The PDK used here is ASAP7 with modified .lib files: the timing, capacitance and power values were changed, while the .lef, .gds and wire RC files are unchanged. All results below are for the modified .lib, and differ from what the original PDK gives.

File: src/rtl/fetch_stage.sv
// fetch_stage: pipeline stage 1. Owns the PC, drives the instruction-memory
// address and registers the fetched instruction into the IF/ID register.
// Sequences boot, load-use stall, branch flush and halt.
// Optional macro FETCH_STALL_CNT_EN adds a saturating stall/flush cycle
// counter on output stall_cnt.
module fetch_stage #(
    parameter int unsigned        PC_W        = 8,
    parameter int unsigned        INSTR_W     = 16,
    parameter logic [PC_W-1:0]    RESET_PC    = 8'h00,
    parameter logic [INSTR_W-1:0] NOP_INSTR   = 16'h0000,
    parameter logic [3:0]         HALT_OPCODE = 4'hF
) (
    input  logic               clk,
    input  logic               rst,
    input  logic               hazard,
    input  logic [PC_W-1:0]    new_pc,
    input  logic               branch_taken,
    input  logic [PC_W-1:0]    branch_target,
    output logic [PC_W-1:0]    imem_addr,
    input  logic [INSTR_W-1:0] imem_data,
    output logic [INSTR_W-1:0] if_id_instr,
    output logic [PC_W-1:0]    if_id_pc,
    output logic               if_id_valid,
`ifdef FETCH_STALL_CNT_EN
    output logic [15:0]        stall_cnt,
`endif
    output logic               halted
);

    localparam int unsigned CNT_W = 16;

    typedef enum logic [1:0] {
        S_BOOT  = 2'd0,
        S_RUN   = 2'd1,
        S_STALL = 2'd2,
        S_HALT  = 2'd3
    } state_t;

    state_t             state_q;
    logic [PC_W-1:0]    pc_q;
    logic [INSTR_W-1:0] instr_q;
    logic [PC_W-1:0]    ifid_pc_q;
    logic               valid_q;
    logic               halted_q;
    logic               halt_fetch;

    // Opcode field of the word currently being fetched matches the halt opcode
    assign halt_fetch = (imem_data[INSTR_W-1 -: 4] == HALT_OPCODE);

    // PC, IF/ID register and sequencing state; branch beats hazard beats fetch
    always_ff @(posedge clk) begin
        if (rst) begin
            state_q   <= S_BOOT;
            pc_q      <= RESET_PC;
            instr_q   <= NOP_INSTR;
            ifid_pc_q <= '0;
            valid_q   <= 1'b0;
            halted_q  <= 1'b0;
        end else begin
            case (state_q)
                S_BOOT: begin
                    instr_q  <= NOP_INSTR;
                    valid_q  <= 1'b0;
                    halted_q <= 1'b0;
                    state_q  <= S_RUN;
                end
                S_RUN, S_STALL: begin
                    if (branch_taken) begin
                        pc_q    <= branch_target;
                        instr_q <= NOP_INSTR;
                        valid_q <= 1'b0;
                        state_q <= S_RUN;
                    end else if (hazard && valid_q) begin
                        // Hold IF/ID; refetch from the hazard unit's PC
                        pc_q    <= new_pc;
                        state_q <= S_STALL;
                    end else begin
                        instr_q   <= imem_data;
                        ifid_pc_q <= pc_q;
                        valid_q   <= 1'b1;
                        if (halt_fetch) begin
                            state_q  <= S_HALT;
                            halted_q <= 1'b1;
                        end else begin
                            pc_q    <= pc_q + PC_W'(1);
                            state_q <= S_RUN;
                        end
                    end
                end
                S_HALT: begin
                    instr_q <= NOP_INSTR;
                    valid_q <= 1'b0;
                    if (branch_taken) begin
                        // Halt was fetched on a wrong path
                        pc_q     <= branch_target;
                        state_q  <= S_RUN;
                        halted_q <= 1'b0;
                    end
                end
                default: begin
                    state_q <= S_BOOT;
                end
            endcase
        end
    end

`ifdef FETCH_STALL_CNT_EN
    logic [CNT_W-1:0] cnt_q;
    logic             cnt_inc;

    // A cycle counts if spent in stall or if a branch flushes IF/ID
    assign cnt_inc = (state_q == S_STALL) || (branch_taken && (state_q != S_BOOT));

    // Saturating stall/flush counter
    always_ff @(posedge clk) begin
        if (rst) begin
            cnt_q <= '0;
        end else if (cnt_inc && (cnt_q != {CNT_W{1'b1}})) begin
            cnt_q <= cnt_q + CNT_W'(1);
        end
    end

    assign stall_cnt = cnt_q;
`endif

    assign imem_addr   = pc_q;
    assign if_id_instr = instr_q;
    assign if_id_pc    = ifid_pc_q;
    assign if_id_valid = valid_q;
    assign halted      = halted_q;

endmodule

File: config.mk
export PLATFORM = asap7
export DESIGN_NAME = fetch_stage
export DESIGN_NICKNAME = d
export VERILOG_FILES = /design/src/rtl/fetch_stage.sv
export SDC_FILE = /design/constraint.sdc
export NUM_CORES = 1
export LEC_CHECK = 0
export BUFFER_PORTS_ARGS = -buffer_cell BUFx2_ASAP7_75t_R
export CORE_ASPECT_RATIO = 1.1
export CORE_MARGIN = 1
export CORE_UTILIZATION = 25
export CORNER = TC
export DETAILED_ROUTE_END_ITERATION = 10
export SYNTH_ARGS = -nofsm -noshare
export SYNTH_HDL_FRONTEND = slang
export SYNTH_SLANG_ARGS = --single-unit
export TC_NLDM_LIB_FILES = /design/modified/asap7sc7p5t_AO_RVT_TT_nldm_211120.lib /design/modified/asap7sc7p5t_INVBUF_RVT_TT_nldm_220122.lib /design/modified/asap7sc7p5t_OA_RVT_TT_nldm_211120.lib /design/modified/asap7sc7p5t_SIMPLE_RVT_TT_nldm_211120.lib /design/modified/asap7sc7p5t_SEQ_RVT_TT_nldm_220123.lib
File: constraint.sdc
# times in ps, capacitances in fF
create_clock -name clk -period 240 [get_ports clk]
set_clock_uncertainty 10 [all_clocks]
set_input_delay 60 -clock clk [delete_from_list [all_inputs] [get_ports clk]]
set_output_delay 60 -clock clk [all_outputs]
set_load 5 [all_outputs]
File: asap7_excerpts/config.mk
# Excerpt of asap7/config.mk
# The design's config.mk overrides what is set with ?=.
export DONT_USE_CELLS          = *x1p*_ASAP7* *xp*_ASAP7*
export DONT_USE_CELLS          += SDF* ICG*
export IO_PLACER_H             ?= M4
export IO_PLACER_V             ?= M5
export MIN_ROUTING_LAYER       ?= M2
export MIN_CLK_ROUTING_LAYER   ?= M4
export MAX_ROUTING_LAYER       ?= M7
File: asap7_excerpts/tech.lef
# Excerpt of asap7/lef/asap7_tech_1x_201209.lef
LAYER M2
  TYPE ROUTING ;
  DIRECTION HORIZONTAL ;
  WIDTH 0.018 ;
  PITCH 0.045 0.036 ;
END M2
LAYER M3
  TYPE ROUTING ;
  DIRECTION VERTICAL ;
  PITCH 0.036 ;
  WIDTH 0.018 ;
END M3
LAYER M4
  TYPE ROUTING ;
  DIRECTION HORIZONTAL ;
  PITCH 0.048 ;
  WIDTH 0.024 ;
END M4
LAYER M5
  TYPE ROUTING ;
  DIRECTION VERTICAL ;
  PITCH 0.048 ;
  WIDTH 0.024 ;
END M5
LAYER M6
  TYPE ROUTING ;
  DIRECTION HORIZONTAL ;
  PITCH 0.064 ;
  WIDTH 0.032 ;
END M6
LAYER M7
  TYPE ROUTING ;
  DIRECTION VERTICAL ;
  PITCH 0.064 ;
  WIDTH 0.032 ;
  TYPE ROUTING ;
  DIRECTION VERTICAL ;
END M7
# Excerpt of asap7/lef/asap7sc7p5t_28_R_1x_220121a.lef
SITE asap7sc7p5t
  CLASS CORE ;
  SIZE 0.054 BY 0.270 ;
END asap7sc7p5t
File: asap7_excerpts/setRC.tcl
# Excerpt of asap7/setRC.tcl
# kohm/um and fF/um, for estimates until the routed wires are extracted.
set_layer_rc -layer M2 -resistance 4.62311E-02 -capacitance 1.84542E-01
set_layer_rc -layer M3 -resistance 3.63251E-02 -capacitance 1.53955E-01
set_layer_rc -layer M4 -resistance 2.03083E-02 -capacitance 1.89434E-01
set_layer_rc -layer M5 -resistance 1.93005E-02 -capacitance 1.71593E-01
set_layer_rc -layer M6 -resistance 1.18619E-02 -capacitance 1.76146E-01
set_layer_rc -layer M7 -resistance 1.25311E-02 -capacitance 1.47030E-01
set_wire_rc -signal -resistance 3.23151E-02 -capacitance 1.73323E-01
set_wire_rc -clock -resistance 5.13971E-02 -capacitance 1.44549E-01
File: asap7_excerpts/modified/cells.lib
/* modified .lib (not the original values) */
/* An excerpt, not the whole library; the values are the modified ones that the flow read. Cells:
   for some kinds of gate, the type with the most instances after synthesis (run 1). Some cells of
   the worst setup path after layout (run 1) are included. Some of that path's arcs have their delay
   table, with only the index points near the path's slews and loads. The other tables are samples,
   cut to their first index points. Units and nominal conditions, the same in each file, are given
   once. Everything else is left out. */
/* /design/modified/asap7sc7p5t_AO_RVT_TT_nldm_211120.lib (modified) */
library (asap7sc7p5t_AO_RVT_TT_nldm_211120) {
  delay_model : table_lookup;
  capacitive_load_unit (1,ff);
  leakage_power_unit : "1pW";
  time_unit : "1ps";
  voltage_unit : "1V";
  nom_voltage : 0.7;
  lu_table_template (delay_template_7x7_x1) {
    variable_1 : input_net_transition;
    variable_2 : total_output_net_capacitance;
  }
  power_lut_template (power_template_7x7_x1) {
    variable_1 : input_transition_time;
    variable_2 : total_output_net_capacitance;
  }
  cell (AO21x1_ASAP7_75t_R) {
    area : 0.08748;
    leakage_power () {
      value : 182;
    }
    pin (Y) {
      direction : output;
      function : "(A1 * A2) + (B)";
      max_capacitance : 46.08;
      timing () {
        related_pin : "A1";
        timing_sense : positive_unate;
        timing_type : combinational;
        cell_rise (delay_template_7x7_x1) {
          index_1 ("5, 10, 20");
          index_2 ("0.72, 1.44, 2.88");
          values ( \
            "15.9871, 19.1249, 24.8267", \
            "17.0494, 20.1857, 25.8823", \
            "19.0007, 22.1403, 27.8485" \
          );
        }
      }
      internal_power () {
        related_pin : "B";
        when : "(!A1 * !A2)";
        rise_power (power_template_7x7_x1) {
          index_1 ("5, 10");
          index_2 ("0.72, 1.44");
          values ( \
            "0.114211, 0.118792", \
            "0.109511, 0.113833" \
          );
        }
      }
    }
    pin (A1) {
      direction : input;
      capacitance : 0.544905;
    }
    pin (A2) {
      direction : input;
      capacitance : 0.55862;
    }
    pin (B) {
      direction : input;
      capacitance : 0.559322;
    }
  }
}
/* /design/modified/asap7sc7p5t_INVBUF_RVT_TT_nldm_220122.lib (modified) */
library (asap7sc7p5t_INVBUF_RVT_TT_nldm_211120) {
  lu_table_template (delay_template_7x7_x1) {
    variable_1 : input_net_transition;
    variable_2 : total_output_net_capacitance;
  }
  power_lut_template (power_template_7x7_x1) {
    variable_1 : input_transition_time;
    variable_2 : total_output_net_capacitance;
  }
  cell (BUFx2_ASAP7_75t_R) {
    area : 0.0729;
    leakage_power () {
      value : 144.612;
    }
    pin (Y) {
      direction : output;
      function : "A";
      max_capacitance : 92.16;
      timing () {
        related_pin : "A";
        timing_sense : positive_unate;
        timing_type : combinational;
        cell_rise (delay_template_7x7_x1) {
          index_1 ("5, 10");
          index_2 ("1.44, 2.88, 5.76, 11.52");
          values ( \
            "16.7963, 20.0848, 26.0107, 37.3555", \
            "18.5594, 21.7788, 27.8133, 39.0906" \
          );
        }
      }
    }
    pin (A) {
      direction : input;
      capacitance : 0.42208;
    }
  }
  cell (BUFx3_ASAP7_75t_R) {
    area : 0.08748;
    pin (Y) {
      direction : output;
      function : "A";
      max_capacitance : 92.16;
      timing () {
        related_pin : "A";
        timing_sense : positive_unate;
        timing_type : combinational;
        cell_fall (delay_template_7x7_x1) {
          index_1 ("10, 20, 40, 80");
          index_2 ("2.88, 5.76, 11.52");
          values ( \
            "20.1551, 23.8371, 30.3763", \
            "23.7517, 27.4133, 33.7866", \
            "29.9464, 33.7295, 40.293", \
            "38.5214, 42.5252, 49.3132" \
          );
        }
      }
    }
    pin (A) {
      direction : input;
      capacitance : 0.497376;
    }
  }
  cell (INVx1_ASAP7_75t_R) {
    area : 0.04374;
    leakage_power () {
      value : 52.6936;
    }
    pin (Y) {
      direction : output;
      function : "!A";
      max_capacitance : 46.08;
      timing () {
        related_pin : "A";
        timing_sense : negative_unate;
        timing_type : combinational;
        cell_rise (delay_template_7x7_x1) {
          index_1 ("5, 10, 20");
          index_2 ("0.72, 1.44");
          values ( \
            "4.76593, 6.79046", \
            "6.00256, 8.01497", \
            "7.99931, 10.5353" \
          );
        }
      }
      internal_power () {
        related_pin : "A";
        rise_power (power_template_7x7_x1) {
          index_1 ("5, 10");
          index_2 ("0.72, 1.44, 2.88");
          values ( \
            "0.106987, 0.109786, 0.111677", \
            "0.102289, 0.104929, 0.105738" \
          );
        }
      }
    }
    pin (A) {
      direction : input;
      capacitance : 0.502142;
    }
  }
}
/* /design/modified/asap7sc7p5t_OA_RVT_TT_nldm_211120.lib (modified) */
library (asap7sc7p5t_OA_RVT_TT_nldm_211120) {
  lu_table_template (delay_template_7x7_x1) {
    variable_1 : input_net_transition;
    variable_2 : total_output_net_capacitance;
  }
  cell (OA211x2_ASAP7_75t_R) {
    area : 0.11664;
    leakage_power () {
      value : 193.304;
    }
    pin (Y) {
      direction : output;
      function : "(A1 * B * C) + (A2 * B * C)";
      max_capacitance : 92.16;
      timing () {
        related_pin : "A1";
        timing_sense : positive_unate;
        timing_type : combinational;
        cell_rise (delay_template_7x7_x1) {
          index_1 ("5, 10, 20");
          index_2 ("1.44, 2.88, 5.76");
          values ( \
            "19.0159, 22.0422, 27.0949", \
            "20.0344, 23.0645, 28.1112", \
            "22.2716, 25.2908, 30.3226" \
          );
        }
      }
    }
    pin (A1) {
      direction : input;
      capacitance : 0.47833;
    }
    pin (A2) {
      direction : input;
      capacitance : 0.50657;
    }
    pin (B) {
      direction : input;
      capacitance : 0.385936;
    }
    pin (C) {
      direction : input;
      capacitance : 0.396365;
    }
  }
}
/* /design/modified/asap7sc7p5t_SIMPLE_RVT_TT_nldm_211120.lib (modified) */
library (asap7sc7p5t_SIMPLE_RVT_TT_nldm_211120) {
  lu_table_template (delay_template_7x7_x1) {
    variable_1 : input_net_transition;
    variable_2 : total_output_net_capacitance;
  }
  cell (AND2x2_ASAP7_75t_R) {
    area : 0.08748;
    leakage_power () {
      value : 196.22;
    }
    pin (Y) {
      direction : output;
      function : "(A * B)";
      max_capacitance : 92.16;
      timing () {
        related_pin : "A";
        timing_sense : positive_unate;
        timing_type : combinational;
        cell_rise (delay_template_7x7_x1) {
          index_1 ("5, 10, 20");
          index_2 ("1.44, 2.88");
          values ( \
            "12.5578, 14.8735", \
            "13.3406, 15.6493", \
            "14.8325, 17.1372" \
          );
        }
      }
    }
    pin (A) {
      direction : input;
      capacitance : 0.347995;
    }
    pin (B) {
      direction : input;
      capacitance : 0.378952;
    }
  }
  cell (MAJx2_ASAP7_75t_R) {
    area : 0.13122;
    leakage_power () {
      value : 385.416;
    }
    pin (Y) {
      direction : output;
      function : "(A * B) + (A * C) + (B * C)";
      max_capacitance : 92.16;
      timing () {
        related_pin : "A";
        timing_sense : positive_unate;
        timing_type : combinational;
        cell_rise (delay_template_7x7_x1) {
          index_1 ("5, 10, 20");
          index_2 ("1.44, 2.88, 5.76");
          values ( \
            "18.0994, 21.3111, 26.7643", \
            "19.3314, 22.5367, 27.9897", \
            "22.0331, 25.2259, 30.6781" \
          );
        }
      }
    }
    pin (A) {
      direction : input;
      capacitance : 0.430285;
    }
    pin (B) {
      direction : input;
      capacitance : 0.811951;
    }
    pin (C) {
      direction : input;
      capacitance : 0.690487;
    }
  }
  cell (NAND2x1_ASAP7_75t_R) {
    area : 0.08748;
    leakage_power () {
      value : 176.997;
    }
    pin (Y) {
      direction : output;
      function : "(!A) + (!B)";
      max_capacitance : 46.08;
      timing () {
        related_pin : "A";
        timing_sense : negative_unate;
        timing_type : combinational;
        cell_rise (delay_template_7x7_x1) {
          index_1 ("5, 10, 20");
          index_2 ("0.72, 1.44");
          values ( \
            "7.26397, 9.33891", \
            "8.46475, 10.6078", \
            "11.0255, 13.1281" \
          );
        }
      }
    }
    pin (A) {
      direction : input;
      capacitance : 0.821852;
    }
    pin (B) {
      direction : input;
      capacitance : 0.821975;
    }
  }
  cell (NOR2x1_ASAP7_75t_R) {
    area : 0.08748;
    leakage_power () {
      value : 160.843;
    }
    pin (Y) {
      direction : output;
      function : "(!A * !B)";
      max_capacitance : 46.08;
      timing () {
        related_pin : "A";
        timing_sense : negative_unate;
        timing_type : combinational;
        cell_rise (delay_template_7x7_x1) {
          index_1 ("5, 10");
          index_2 ("0.72, 1.44");
          values ( \
            "8.73638, 11.3774", \
            "10.1517, 12.8136" \
          );
        }
      }
    }
    pin (A) {
      direction : input;
      capacitance : 0.881197;
    }
    pin (B) {
      direction : input;
      capacitance : 0.895118;
    }
  }
  cell (OR3x1_ASAP7_75t_R) {
    area : 0.08748;
    leakage_power () {
      value : 216.342;
    }
    pin (Y) {
      direction : output;
      function : "(A) + (B) + (C)";
      max_capacitance : 46.08;
      timing () {
        related_pin : "A";
        timing_sense : positive_unate;
        timing_type : combinational;
        cell_rise (delay_template_7x7_x1) {
          index_1 ("5, 10, 20");
          index_2 ("0.72, 1.44");
          values ( \
            "9.97853, 12.2737", \
            "11.2353, 13.5262", \
            "13.3915, 15.688" \
          );
        }
      }
    }
    pin (A) {
      direction : input;
      capacitance : 0.621084;
    }
    pin (B) {
      direction : input;
      capacitance : 0.580715;
    }
    pin (C) {
      direction : input;
      capacitance : 0.581015;
    }
  }
  cell (XNOR2x1_ASAP7_75t_R) {
    area : 0.17496;
    leakage_power () {
      value : 320.64;
    }
    pin (Y) {
      direction : output;
      function : "(A * B) + (!A * !B)";
      max_capacitance : 46.08;
      timing () {
        related_pin : "A";
        timing_sense : positive_unate;
        timing_type : combinational;
        when : "B";
        cell_rise (delay_template_7x7_x1) {
          index_1 ("5, 10, 20");
          index_2 ("0.72, 1.44");
          values ( \
            "13.3422, 14.8463", \
            "14.3359, 15.7738", \
            "16.5027, 17.9334" \
          );
        }
      }
    }
    pin (A) {
      direction : input;
      capacitance : 1.13967;
    }
    pin (B) {
      direction : input;
      capacitance : 1.13726;
    }
  }
}
/* /design/modified/asap7sc7p5t_SEQ_RVT_TT_nldm_220123.lib (modified) */
library (asap7sc7p5t_SEQ_RVT_TT_nldm_220123) {
  lu_table_template (delay_template_7x7) {
    variable_1 : input_net_transition;
    variable_2 : total_output_net_capacitance;
  }
  power_lut_template (passive_power_template_7x1) {
    variable_1 : input_transition_time;
  }
  cell (DFFHQNx1_ASAP7_75t_R) {
    area : 0.2916;
    leakage_power () {
      value : 429.608;
    }
    pin (QN) {
      direction : output;
      function : "IQN";
      max_capacitance : 46.08;
      timing () {
        related_pin : "CLK";
        timing_sense : non_unate;
        timing_type : rising_edge;
        cell_fall (delay_template_7x7) {
          index_1 ("20, 40");
          index_2 ("0.72, 1.44, 2.88");
          values ( \
            "41.3335, 45.6243, 52.4425", \
            "45.9563, 50.2405, 57.0573" \
          );
        }
      }
    }
    pin (CLK) {
      direction : input;
      capacitance : 0.403526;
      internal_power () {
        when : "(!D * !QN)";
        fall_power (passive_power_template_7x1) {
          index_1 ("5, 10");
          values ( \
            "0.4935, 0.490548" \
          );
        }
      }
    }
    pin (D) {
      direction : input;
      capacitance : 0.474999;
    }
    ff (IQN,IQNN) {
      clocked_on : "CLK";
      next_state : "!D";
    }
  }
}
Results with the modified .lib:
The excerpt's cells in the synthesized netlist (run 1):

Instances and area
* INVx1: count 41, total area 1.793 um2
* DFFHQNx1: count 36, total area 10.498 um2
* AO21x1: count 25, total area 2.187 um2
* AND2x2: count 19, total area 1.662 um2
* NAND2x1: count 16, total area 1.400 um2
* OA211x2: count 15, total area 1.750 um2
* OR3x1: count 11, total area 0.962 um2
* BUFx2: count 11, total area 0.802 um2
* BUFx3: count 3, total area 0.262 um2
* NOR2x1: count 3, total area 0.262 um2
* XNOR2x1: count 1, total area 0.175 um2
* MAJx2: count 1, total area 0.131 um2
* other types (17): count 55, total area 6.036 um2
* all cells: count 237, total area 27.921 um2

Worst setup path after layout (run 1), arc by arc:

Extracted parasitics: loads include the wires, and delays are computed at the effective capacitance, not at the whole load.

* path type: flip-flop to output port
* clock arrival at the launching flip-flop: 52.1 ps

Arc by arc
* DFFHQNx1: pins CLK->QN, edge in and out rise->fall, wire delay to the input 0.0 ps, input transition 20.1 ps, load 1.86 fF, arc delay 47.6 ps, arrival at the output 99.6 ps
* BUFx3: pins A->Y, edge in and out fall->fall, wire delay to the input 0.1 ps, input transition 23.4 ps, load 3.15 fF, arc delay 25.1 ps, arrival at the output 124.8 ps
* INVx1: pins A->Y, edge in and out fall->rise, wire delay to the input 0.2 ps, input transition 12.0 ps, load 1.10 fF, arc delay 7.5 ps, arrival at the output 132.5 ps
* BUFx2: pins A->Y, edge in and out rise->rise, wire delay to the input 0.1 ps, input transition 9.2 ps, load 5.13 fF, arc delay 25.9 ps, arrival at the output 158.5 ps

* data arrival time: 159.0 ps
* data required time: 170.0 ps
* path slack: 11.0 ps

Results with the modified .lib:
==> run_results.csv, run 1 <==
group,metric,value,unit
outcome,status,"finished, final reports clean",
cts,cts_buffer_depth,2,
cells_and_area,finalNetCount,339,
critical_path,reg2reg_to,"imem_addr[1]",
routing,m2_length,247,um
job,drv_cap,0,
timing,rsz0062_at_grt,"false",
cts,root_buffer,"BUFx4",
power_and_ir_drop,leakage,43.9,nW
cts,postCtsHoldBufs,0,
floorplanning,die_w,12.1,um
routing,via_count,2174,
grt,grt_pass1_vias,2104,
cts,clkTransAtPathRegs,20,ps
logic_synthesis,yosys.area_share.simple,25.1,%
cts,clk_latency,53,ps
routing,dr.first_iter.drc_count,49,
timing,fin_crit,229,ps
worst_hold_path,min-delay-path-class,"in -> reg",
floorplanning,die_area,158,um2
power_and_ir_drop,vdd_drop_max,2690,uV
place,portBuffers,69,
cts,cts_made_buffers,5,
floorplanning,die_y,13.1,um
routing,vias_per_cell,5.66,
critical_path,r2r_cells,5,
timing,slew_violations,0,
floorplanning,initial_utilization,25.7,%
cells_and_area,num_antenna_cells,0,
critical_path,reg2reg_from,"state_q[1]",
power_and_ir_drop,powerDensity,10400,mW/mm2
logic_synthesis,yosysWarningCount,1,
logic_synthesis,syn_area,27.9,um2
critical_path,end_kind,"output pin",
timing,fin_setup_tns,0,ps
floorplanning,coreArea,108,um2
routing,route.m3.wl,263,um
critical_path,r2r_slack,23,ps
routing,routed-wl-m4,63,um
timing,fin_crit_sh,95.4,%
logic_synthesis,synth_comb_area_leader,"simple AND/OR/NAND/NOR gates",
logic_synthesis,synthAdderAreaFrac,0.470,%
cells_and_area,postLayoutCoreUtil,32.4,%
grt,overflow,0,
logic_synthesis,synth_compound_area_share,22.0,%
worst_hold_path,hold-path-cell-count,2,
logic_synthesis,ys_seq_elements,36,
cells_and_area,final_common_cell,"BUFx2",
critical_path,cp.required,170,ps
cells_and_area,fin_area,35.1,um2
place,dp_hpwl,491,um
cts,clock_sinks,36,
place,place_area,34.2,um2
logic_synthesis,syn_nets,273,
grt,grt_pass1_wl,985,um
logic_synthesis,synth.distinct_cells,29,
logic_synthesis,syn_area_per_cell,0.118,um2
grt,globalRouteTotalUtil,4.89,%
worst_hold_path,min_from,"rst",
cts,cts_tree,"done",
logic_synthesis,synth_xor_area_share,1.78,%
floorplanning,num_rows,40,
cells_and_area,final_cell_mix,"68 x BUFx2, 40 x INVx1, 36 x DFFHQNx1",
timing,tightestPinTransition,75.3,ps
critical_path,worstSetupPathType,"reg -> out",
critical_path,critPathMaxFanout,4,
place,gp_congestion,0.545,
floorplanning,ios,70,
timing,setup_viol,0,
cells_and_area,syn2layout_area_growth,25.7,%
routing,wl_per_cell,1.60,um
routing,ant_nets,0,
critical_path,critPathLaunch,"imem_addr[0]",
critical_path,arrival,159,ps
cts,htree_levels,2,
logic_synthesis,yosysSeqAreaShare,37.6,%
routing,drt_pass1_iterations,3,
timing,fmax,4.37,GHz
critical_path,startpoint_type,"flop",
logic_synthesis,syn_inst,237,
cells_and_area,n_fill_cell,555,
cells_and_area,drive_above_1_share,45.4,%
timing,final_hold_viol_count,0,
worst_hold_path,min_to,"imem_addr[3]",
routing,drc,0,
grt,grt_max_degree,23,
timing,slew_headroom,76.5,%
routing,routed_wl,615,um
## flip-flops by register name, indices dropped and copies added, names as in the netlist
name and count:
if_id_instr 16, if_id_pc 8, imem_addr 8, state_q 2
halted 1, if_id_valid 1
## stage by stage
stage               hold WS, ps  std cells  setup WS [ps]  power, mW
floorplan                  39.0        237           24.4      0.247
global placement           39.1        375           15.3      0.267
detailed placement         39.1        375           13.4      0.267
CTS                        13.5        382           1.26      0.366
global route               13.7        384           4.56      0.377
finish                     13.9        384           11.0      0.364
## worst max-delay path, cell delays in order (launching register included)
cell	delay [ps]
DFFHQNx1	48
BUFx3	25
INVx1	7
BUFx2	26
## synthesized netlist by cell type, drive strengths merged
library cell	instances	share of area, %
OA211	15	6.3
DFFHQN	36	38
AOI221	1	0.73
OAI21	5	2.1
AO32	1	0.42
INV	42	6.6
OA21	8	2.9
XOR2	1	0.57
AO211	1	0.84
NOR2	3	0.94
AND2	19	6.0
OR4	3	1.1
OR3	11	3.4
BUF	19	6.4
NAND2	16	5.0
NOR3	1	0.57
OR2	3	0.94
XNOR2	2	1.2
AO21	25	7.8
AND4	3	1.1
AO221	1	0.52
AND3	19	6.0
MAJ	1	0.47
AOI21	1	0.42
## cells by family after synthesis
family	Yosys count
AND/OR/NAND/NOR	78
buffers and inverters	61
AO/OA/AOI/OAI	58
flip-flops	36
XOR/XNOR	3
adder cells (fa/ha/maj)	1
## repair_timing
action / in CTS / in global routing
hold endpoints to repair: 0 / 0
resized for setup: 2 / 1
setup buffers: 0 / 2
endpoints found under the setup margin: 1 / 2
pin swaps: 0 / 0
## cell type report
| type | count | area (um2) | area share, % |
|---|---|---|---|
| multi-input combinational | 140 | 13.8 | 39.3 |
| sequential | 36 | 10.5 | 29.9 |
| timing repair buffer | 78 | 5.83 | 16.6 |
| inverter | 42 | 1.88 | 5.36 |
| tap | 80 | 2.33 | 6.65 |
| clock buffer | 6 | 0.627 | 1.79 |
| clock inverter | 2 | 0.146 | 0.415 |
## power by group
| part | internal, mW | switching, mW | leakage, nW |
|---|---|---|---|
| clock | 0.0473 | 0.0549 | 0.935 |
| combinational | 0.0467 | 0.0467 | 28.0 |
| sequential | 0.162 | 0.00645 | 15.0 |
| total | 0.256 | 0.108 | 43.9 |
## worst max path at each step
stage                               to  slack (ps)  cells after the start
after floorplan           imem_addr[5]          24                      7
after detailed placement  imem_addr[5]          13                      6
after CTS                 imem_addr[0]           1                      3
after global placement    imem_addr[5]          15                      6
after global routing      imem_addr[0]           5                      3
final                     imem_addr[0]          11                      3
## per-layer routing
| layer | vias up | track usage (%) |
|---|---|---|
| M1 | 903 | - |
| M2 | 1096 | 10.5 |
| M3 | 127 | 8.71 |
| M4 | 46 | 2.56 |
| M5 | 2 | 2.37 |
| M6 | 0 | 0 |
| M7 | - | 0 |
Note: power is estimated with default switching activity, not from simulation.
==> run 2: changes to the inputs <==
- CTS_BUF_LIST: unset -> BUFx16f_ASAP7_75t_R
Results with the modified .lib:
==> run 2 against run 1 <==
Compared with the run above: utilization up 0.86 points; maximum frequency up 0.86%; hold slack better by 17 ps; combinational power down 1%; largest power group is now the clock network; critical path type unchanged; cell area up 2.7%; clock-buffer cell count down 1; clock power up 110%.
==> run_results.csv, run 2 (synthesized netlist as in run 1, its figures left out) <==
group,metric,value,unit
routing,vias_per_cell,5.64,
critical_path,arrival,157,ps
place,numPlacedInstances,375,
floorplanning,die_area,158,um2
cells_and_area,postLayoutCoreUtil,33.2,%
critical_path,cp_top_family,"buffers and inverters",
grt,use_m3,8.82,%
grt,grt_pass1_vias,2118,
timing,postLayoutSetupSlackWorst,12.9,ps
critical_path,cp_slowest_cell,"DFFHQNx1",
cells_and_area,finalNetCount,338,
timing,slew_violations,0,
critical_path,startpoint_type,"flop",
routing,wl_per_cell,1.62,um
critical_path,cp_num_buf_inv,3,
job,drv_cap,0,
grt,top_usage_layer,"M2",
place,gp_congestion,0.545,
place,pre_cts_slack,13.4,ps
floorplanning,initial_utilization,25.7,%
routing,via_count,2159,
timing,fmax,4.40,GHz
cells_and_area,num_antenna_cells,0,
grt,globalRouteTotalUtil,4.87,%
critical_path,critPathMaxFanout,12,
timing,fin_crit,227,ps
floorplanning,ios,70,
place,dp_hpwl,491,um
cts,postCtsHoldBufs,0,
floorplanning,die_y,13.1,um
critical_path,cpPeakStageDelay,46,ps
routing,dr.first_iter.drc_count,39,
routing,routed_wl,619,um
cells_and_area,instances_no_fill,383,
power_and_ir_drop,powerDensity,13200,mW/mm2
grt,grt_max_degree,18,
cells_and_area,syn2layout_area_growth,29.0,%
cts,cts_buffer_depth,2,
timing,fin_crit_sh,94.6,%
routing,ant_nets,0,
outcome,status,"finished, final reports clean",
grt,grt_pass1_wl,985,um
timing,slew_headroom,76.3,%
power_and_ir_drop,vdd_drop_max,4400,uV
cts,clock_sinks,36,
cells_and_area,final_common_cell,"BUFx2",
power_and_ir_drop,finalPower,0.475,mW
cts,cts_made_buffers,5,
cells_and_area,fin_area,36.0,um2
worst_hold_path,min-delay-path-class,"in -> reg",
timing,setup_viol,0,
floorplanning,coreArea,108,um2
cts,root_buffer,"BUFx16f",
critical_path,cpMostUsedCell,"BUFx3",
cells_and_area,drive_above_1_share,45.2,%
critical_path,cp.required,170,ps
critical_path,path_cells,"INVx2, BUFx3, BUFx3",
timing,fin_hold_ws,31.3,ps
timing,final_hold_viol_count,0,
cts,cts_tree,"done",
power_and_ir_drop,leakage,45.7,nW
routing,drt_pass1_iterations,3,
cts,clkTransAtPathRegs,9,ps
cts,clk_latency,38,ps
grt,m4_usage,2.56,%
timing,tightestPinTransition,76.0,ps
floorplanning,die_w,12.1,um
timing,rsz0062_at_grt,"false",
cells_and_area,largest_reg_flops,16,
floorplanning,num_rows,40,
cells_and_area,final_cell_mix,"68 x BUFx2, 40 x INVx1, 36 x DFFHQNx1",
place,portBuffers,69,
grt,overflow,0,
place,place_area,34.2,um2
grt,grt_util_m2,10.4,%
critical_path,worstSetupPathType,"reg -> out",
cts,htree_levels,2,
routing,drc,0,
critical_path,end_kind,"output pin",
timing,fin_setup_tns,0,ps
## run 2: cell types whose count changed in the layout (fill, tap and decap cells not counted), sizes merged
cell / before / now
BUF: 84 / 82
INV: 44 / 45
## run 2: report_power, final
| group | leakage, nW | internal, mW | switching [mW] |
|---|---|---|---|
| Sequential | 15.0 | 0.165 | 0.00669 |
| Combinational | 27.8 | 0.0460 | 0.0464 |
| Clock | 2.92 | 0.145 | 0.0668 |
## run 2: final timing paths
kind,slack (ps),cells past startpoint,end,start
worst max-delay path,13,3,if_id_valid,if_id_valid
worst min-delay path,31,2,imem_addr[3],rst
worst max register to register,26,5,imem_addr[1],state_q[1]
worst min register to register,40,2,imem_addr[7],imem_addr[7]
## run 2: area by class of cell
cell class	instances	area (um2)
multi-input cells	140	13.8
fillers	545	72.4
clock inverters	3	0.204
repair buffers	77	5.74
well taps	80	2.33
clock buffers	5	1.60
flip-flops and latches	36	10.5
inverters	42	1.87
## run 2: timing repair
| item | 4_1_cts | 5_1_grt |
|---|---|---|
| setup endpoints to repair | 1 | 1 |
| setup buffers | 0 | 0 |
| gates resized for setup | 1 | 1 |
## run 2: metal layers
metal | share of wire (%) | routed length [um]
M6 | 0 | 0
M5 | 6.3 | 39
M7 | 0 | 0
M4 | 9.9 | 61
M3 | 43 | 264
M2 | 41 | 253
==> run 3: changes to the inputs <==
- SETUP_SLACK_MARGIN: unset -> 20.0
Results with the modified .lib:
==> run 3 against run 2 <==
Compared with the run above: non-clock buffer count rose by 3; via count increased by 0.60%; highest routed layer unchanged; sequential share of layout area shrank 0.28 points; clock-buffer cell count unchanged; global-route usage barely moved; power grew 0.24%; critical endpoint is now imem_addr[5]; cell area is 0.97% higher; first-iteration DRC count rose by 13%; sequential power barely moved; cell count rose by 0.78%; largest cell class unchanged; largest power group unchanged; worst setup slack gained 16 ps; critical path depth up 4.
==> run_results.csv, run 3 (synthesized netlist as in run 1, its figures left out) <==
group,metric,value,unit
routing,route.m3.wl,269,um
worst_hold_path,min-delay-path-class,"in -> reg",
timing,rsz0062_at_grt,"false",
timing,fin_crit_sh,88.0,%
place,numPlacedInstances,375,
floorplanning,initial_utilization,25.7,%
grt,globalRouteTotalUtil,4.91,%
critical_path,cp_slowest_cell,"DFFHQNx1",
worst_hold_path,min_from,"rst",
cells_and_area,instances_no_fill,386,
place,portBuffers,69,
cells_and_area,n_fill_cell,551,
grt,grt_max_degree,18,
critical_path,cpPeakStageDelay,47,ps
floorplanning,coreArea,108,um2
routing,routed-wl-m4,62,um
worst_hold_path,min_to,"imem_addr[3]",
cells_and_area,seqCellArea,10.5,um2
power_and_ir_drop,netSwitchingFraction,25.2,%
power_and_ir_drop,intPower,0.356,mW
critical_path,cpMostUsedCell,"BUFx3",
timing,final_hold_viol_count,0,
cts,cts_tree,"done",
power_and_ir_drop,clkPwrFrac,44.3,%
cells_and_area,syn2layout_area_growth,30.3,%
critical_path,arrival,228,ps
critical_path,r2r_cells,7,
critical_path,reg2reg_to,"imem_addr[5]",
critical_path,startpoint_type,"flop",
critical_path,end_kind,"flop",
critical_path,reg2reg_from,"if_id_valid",
routing,drt_pass1_iterations,4,
critical_path,path_cells,"INVx2, BUFx3, AO21x1, OAI21x1, BUFx3, OR3x1, AND4x1",
timing,fin_setup_tns,0,ps
timing,slew_headroom,81.0,%
critical_path,critPathLaunch,"if_id_valid",
routing,wl_per_cell,1.61,um
power_and_ir_drop,power_frac_comb,19.8,%
cells_and_area,final_cell_mix,"68 x BUFx2, 40 x INVx1, 36 x DFFHQNx1",
cts,clock_sinks,36,
cts,root_buffer,"BUFx16f",
power_and_ir_drop,p_sw,0.120,mW
critical_path,r2r_slack,29,ps
cts,postCtsHoldBufs,0,
grt,overflow,0,
power_and_ir_drop,p_seq_share,35.9,%
critical_path,worstSetupPathType,"reg -> reg",
power_and_ir_drop,powerDensity,13100,mW/mm2
timing,fin_crit,211,ps
cells_and_area,final_common_cell,"BUFx2",
critical_path,cp.required,257,ps
cells_and_area,largest_reg_flops,16,
routing,highest_layer,"M5",
routing,vias_per_cell,5.63,
grt,grt_pass1_vias,2130,
outcome,status,"finished, final reports clean",
cells_and_area,postLayoutCoreUtil,33.5,%
timing,fmax,4.74,GHz
place,dp_hpwl,491,um
cts,cts_buffer_depth,2,
routing,dr.first_iter.drc_count,44,
floorplanning,die_w,12.1,um
floorplanning,ios,70,
power_and_ir_drop,vdd_drop_max,4410,uV
floorplanning,num_rows,40,
place,gp_congestion,0.545,
cts,clk_latency,38,ps
timing,slew_violations,0,
cts,clkTransAtPathRegs,9,ps
job,drv_cap,0,
floorplanning,die_y,13.1,um
cells_and_area,finalNetCount,341,
cells_and_area,multi_input_area,13.8,um2
power_and_ir_drop,finalPower,0.476,mW
routing,m2_length,251,um
power_and_ir_drop,leakage,46.4,nW
critical_path,critPathMaxFanout,7,
routing,via_count,2172,
worst_hold_path,hold-path-cell-count,2,
timing,tightestPinTransition,60.7,ps
floorplanning,die_area,158,um2
timing,setup_viol,0,
cells_and_area,num_antenna_cells,0,
cells_and_area,drive_above_1_share,46.1,%
routing,routed_wl,623,um
cts,htree_levels,2,
routing,ant_nets,0,
routing,drc,0,
cts,cts_made_buffers,5,
grt,grt_pass1_wl,994,um
==> run 3: changes by cell type in the layout (fill, tap and decap cells not counted) <==
cell / change
BUFx3: +2
BUFx4f: +1
NOR2x1: -1
NOR2x2: +1
==> run 3: how the worst max path moves through the flow <==
stage,endpoint,slack (ps),depth (start not counted)
after floorplan,imem_addr[5],24,7
after global placement,imem_addr[5],15,6
after detailed placement,imem_addr[5],13,6
after CTS,imem_addr[1],27,5
after global routing,imem_addr[5],22,7
final,imem_addr[5],29,7
==> run 3: per-stage QoR <==
step	cell area, um2	worst slack [ps]	hold slack [ps]
floorplan	27.9	24.4	39.0
global placement	34.2	15.3	39.1
detailed placement	34.2	13.4	39.1
CTS	36.3	26.9	31.7
global route	36.4	21.9	32.1
finish	36.4	28.9	31.6
==> run 3: area by class of cell <==
class | instances | area share, %
Sequential cell | 36 | 28.9
Tap cell | 80 | 6.41
Clock inverter | 3 | 0.561
Clock buffer | 5 | 4.41
Timing Repair Buffer | 80 | 16.6
Inverter | 42 | 5.13
Multi-Input combinational cell | 140 | 38.0
==> run 3: repair_timing <==
| item | CTS | global route |
|---|---|---|
| gates resized for setup | 3 | 1 |
| endpoints found under the hold margin | 0 | 0 |
| pin swaps | 0 | 0 |
| endpoints found under the setup margin | 2 | 2 |
| setup buffers | 3 | 0 |
| cloned | 0 | 0 |
==> run 3: worst max-delay path: cells and delay by family, from the launching register on <==
kind	cells	cell delay (ps)
AOI/OAI and AO/OA	2	57
buffers and inverters	3	55
DFF	1	47
and+or+nand+nor	2	31
==> run 3: power by group through the flow <==
stage	registers, mW	clock network, mW	logic, mW
after global placement	0.174	0	0.0925
after detailed placement	0.174	0	0.0928
after global routing	0.171	0.221	0.0988
final	0.171	0.211	0.0942
after floorplan	0.173	0	0.0740
after CTS	0.171	0.214	0.0949
==> run 3: routing by layer <==
layer | vias to the layer above | track usage, %
M7 | - | 0
M5 | 0 | 2.29
M6 | 0 | 0
M3 | 127 | 8.94
M1 | 907 | -
M2 | 1093 | 10.6
M4 | 45 | 2.44
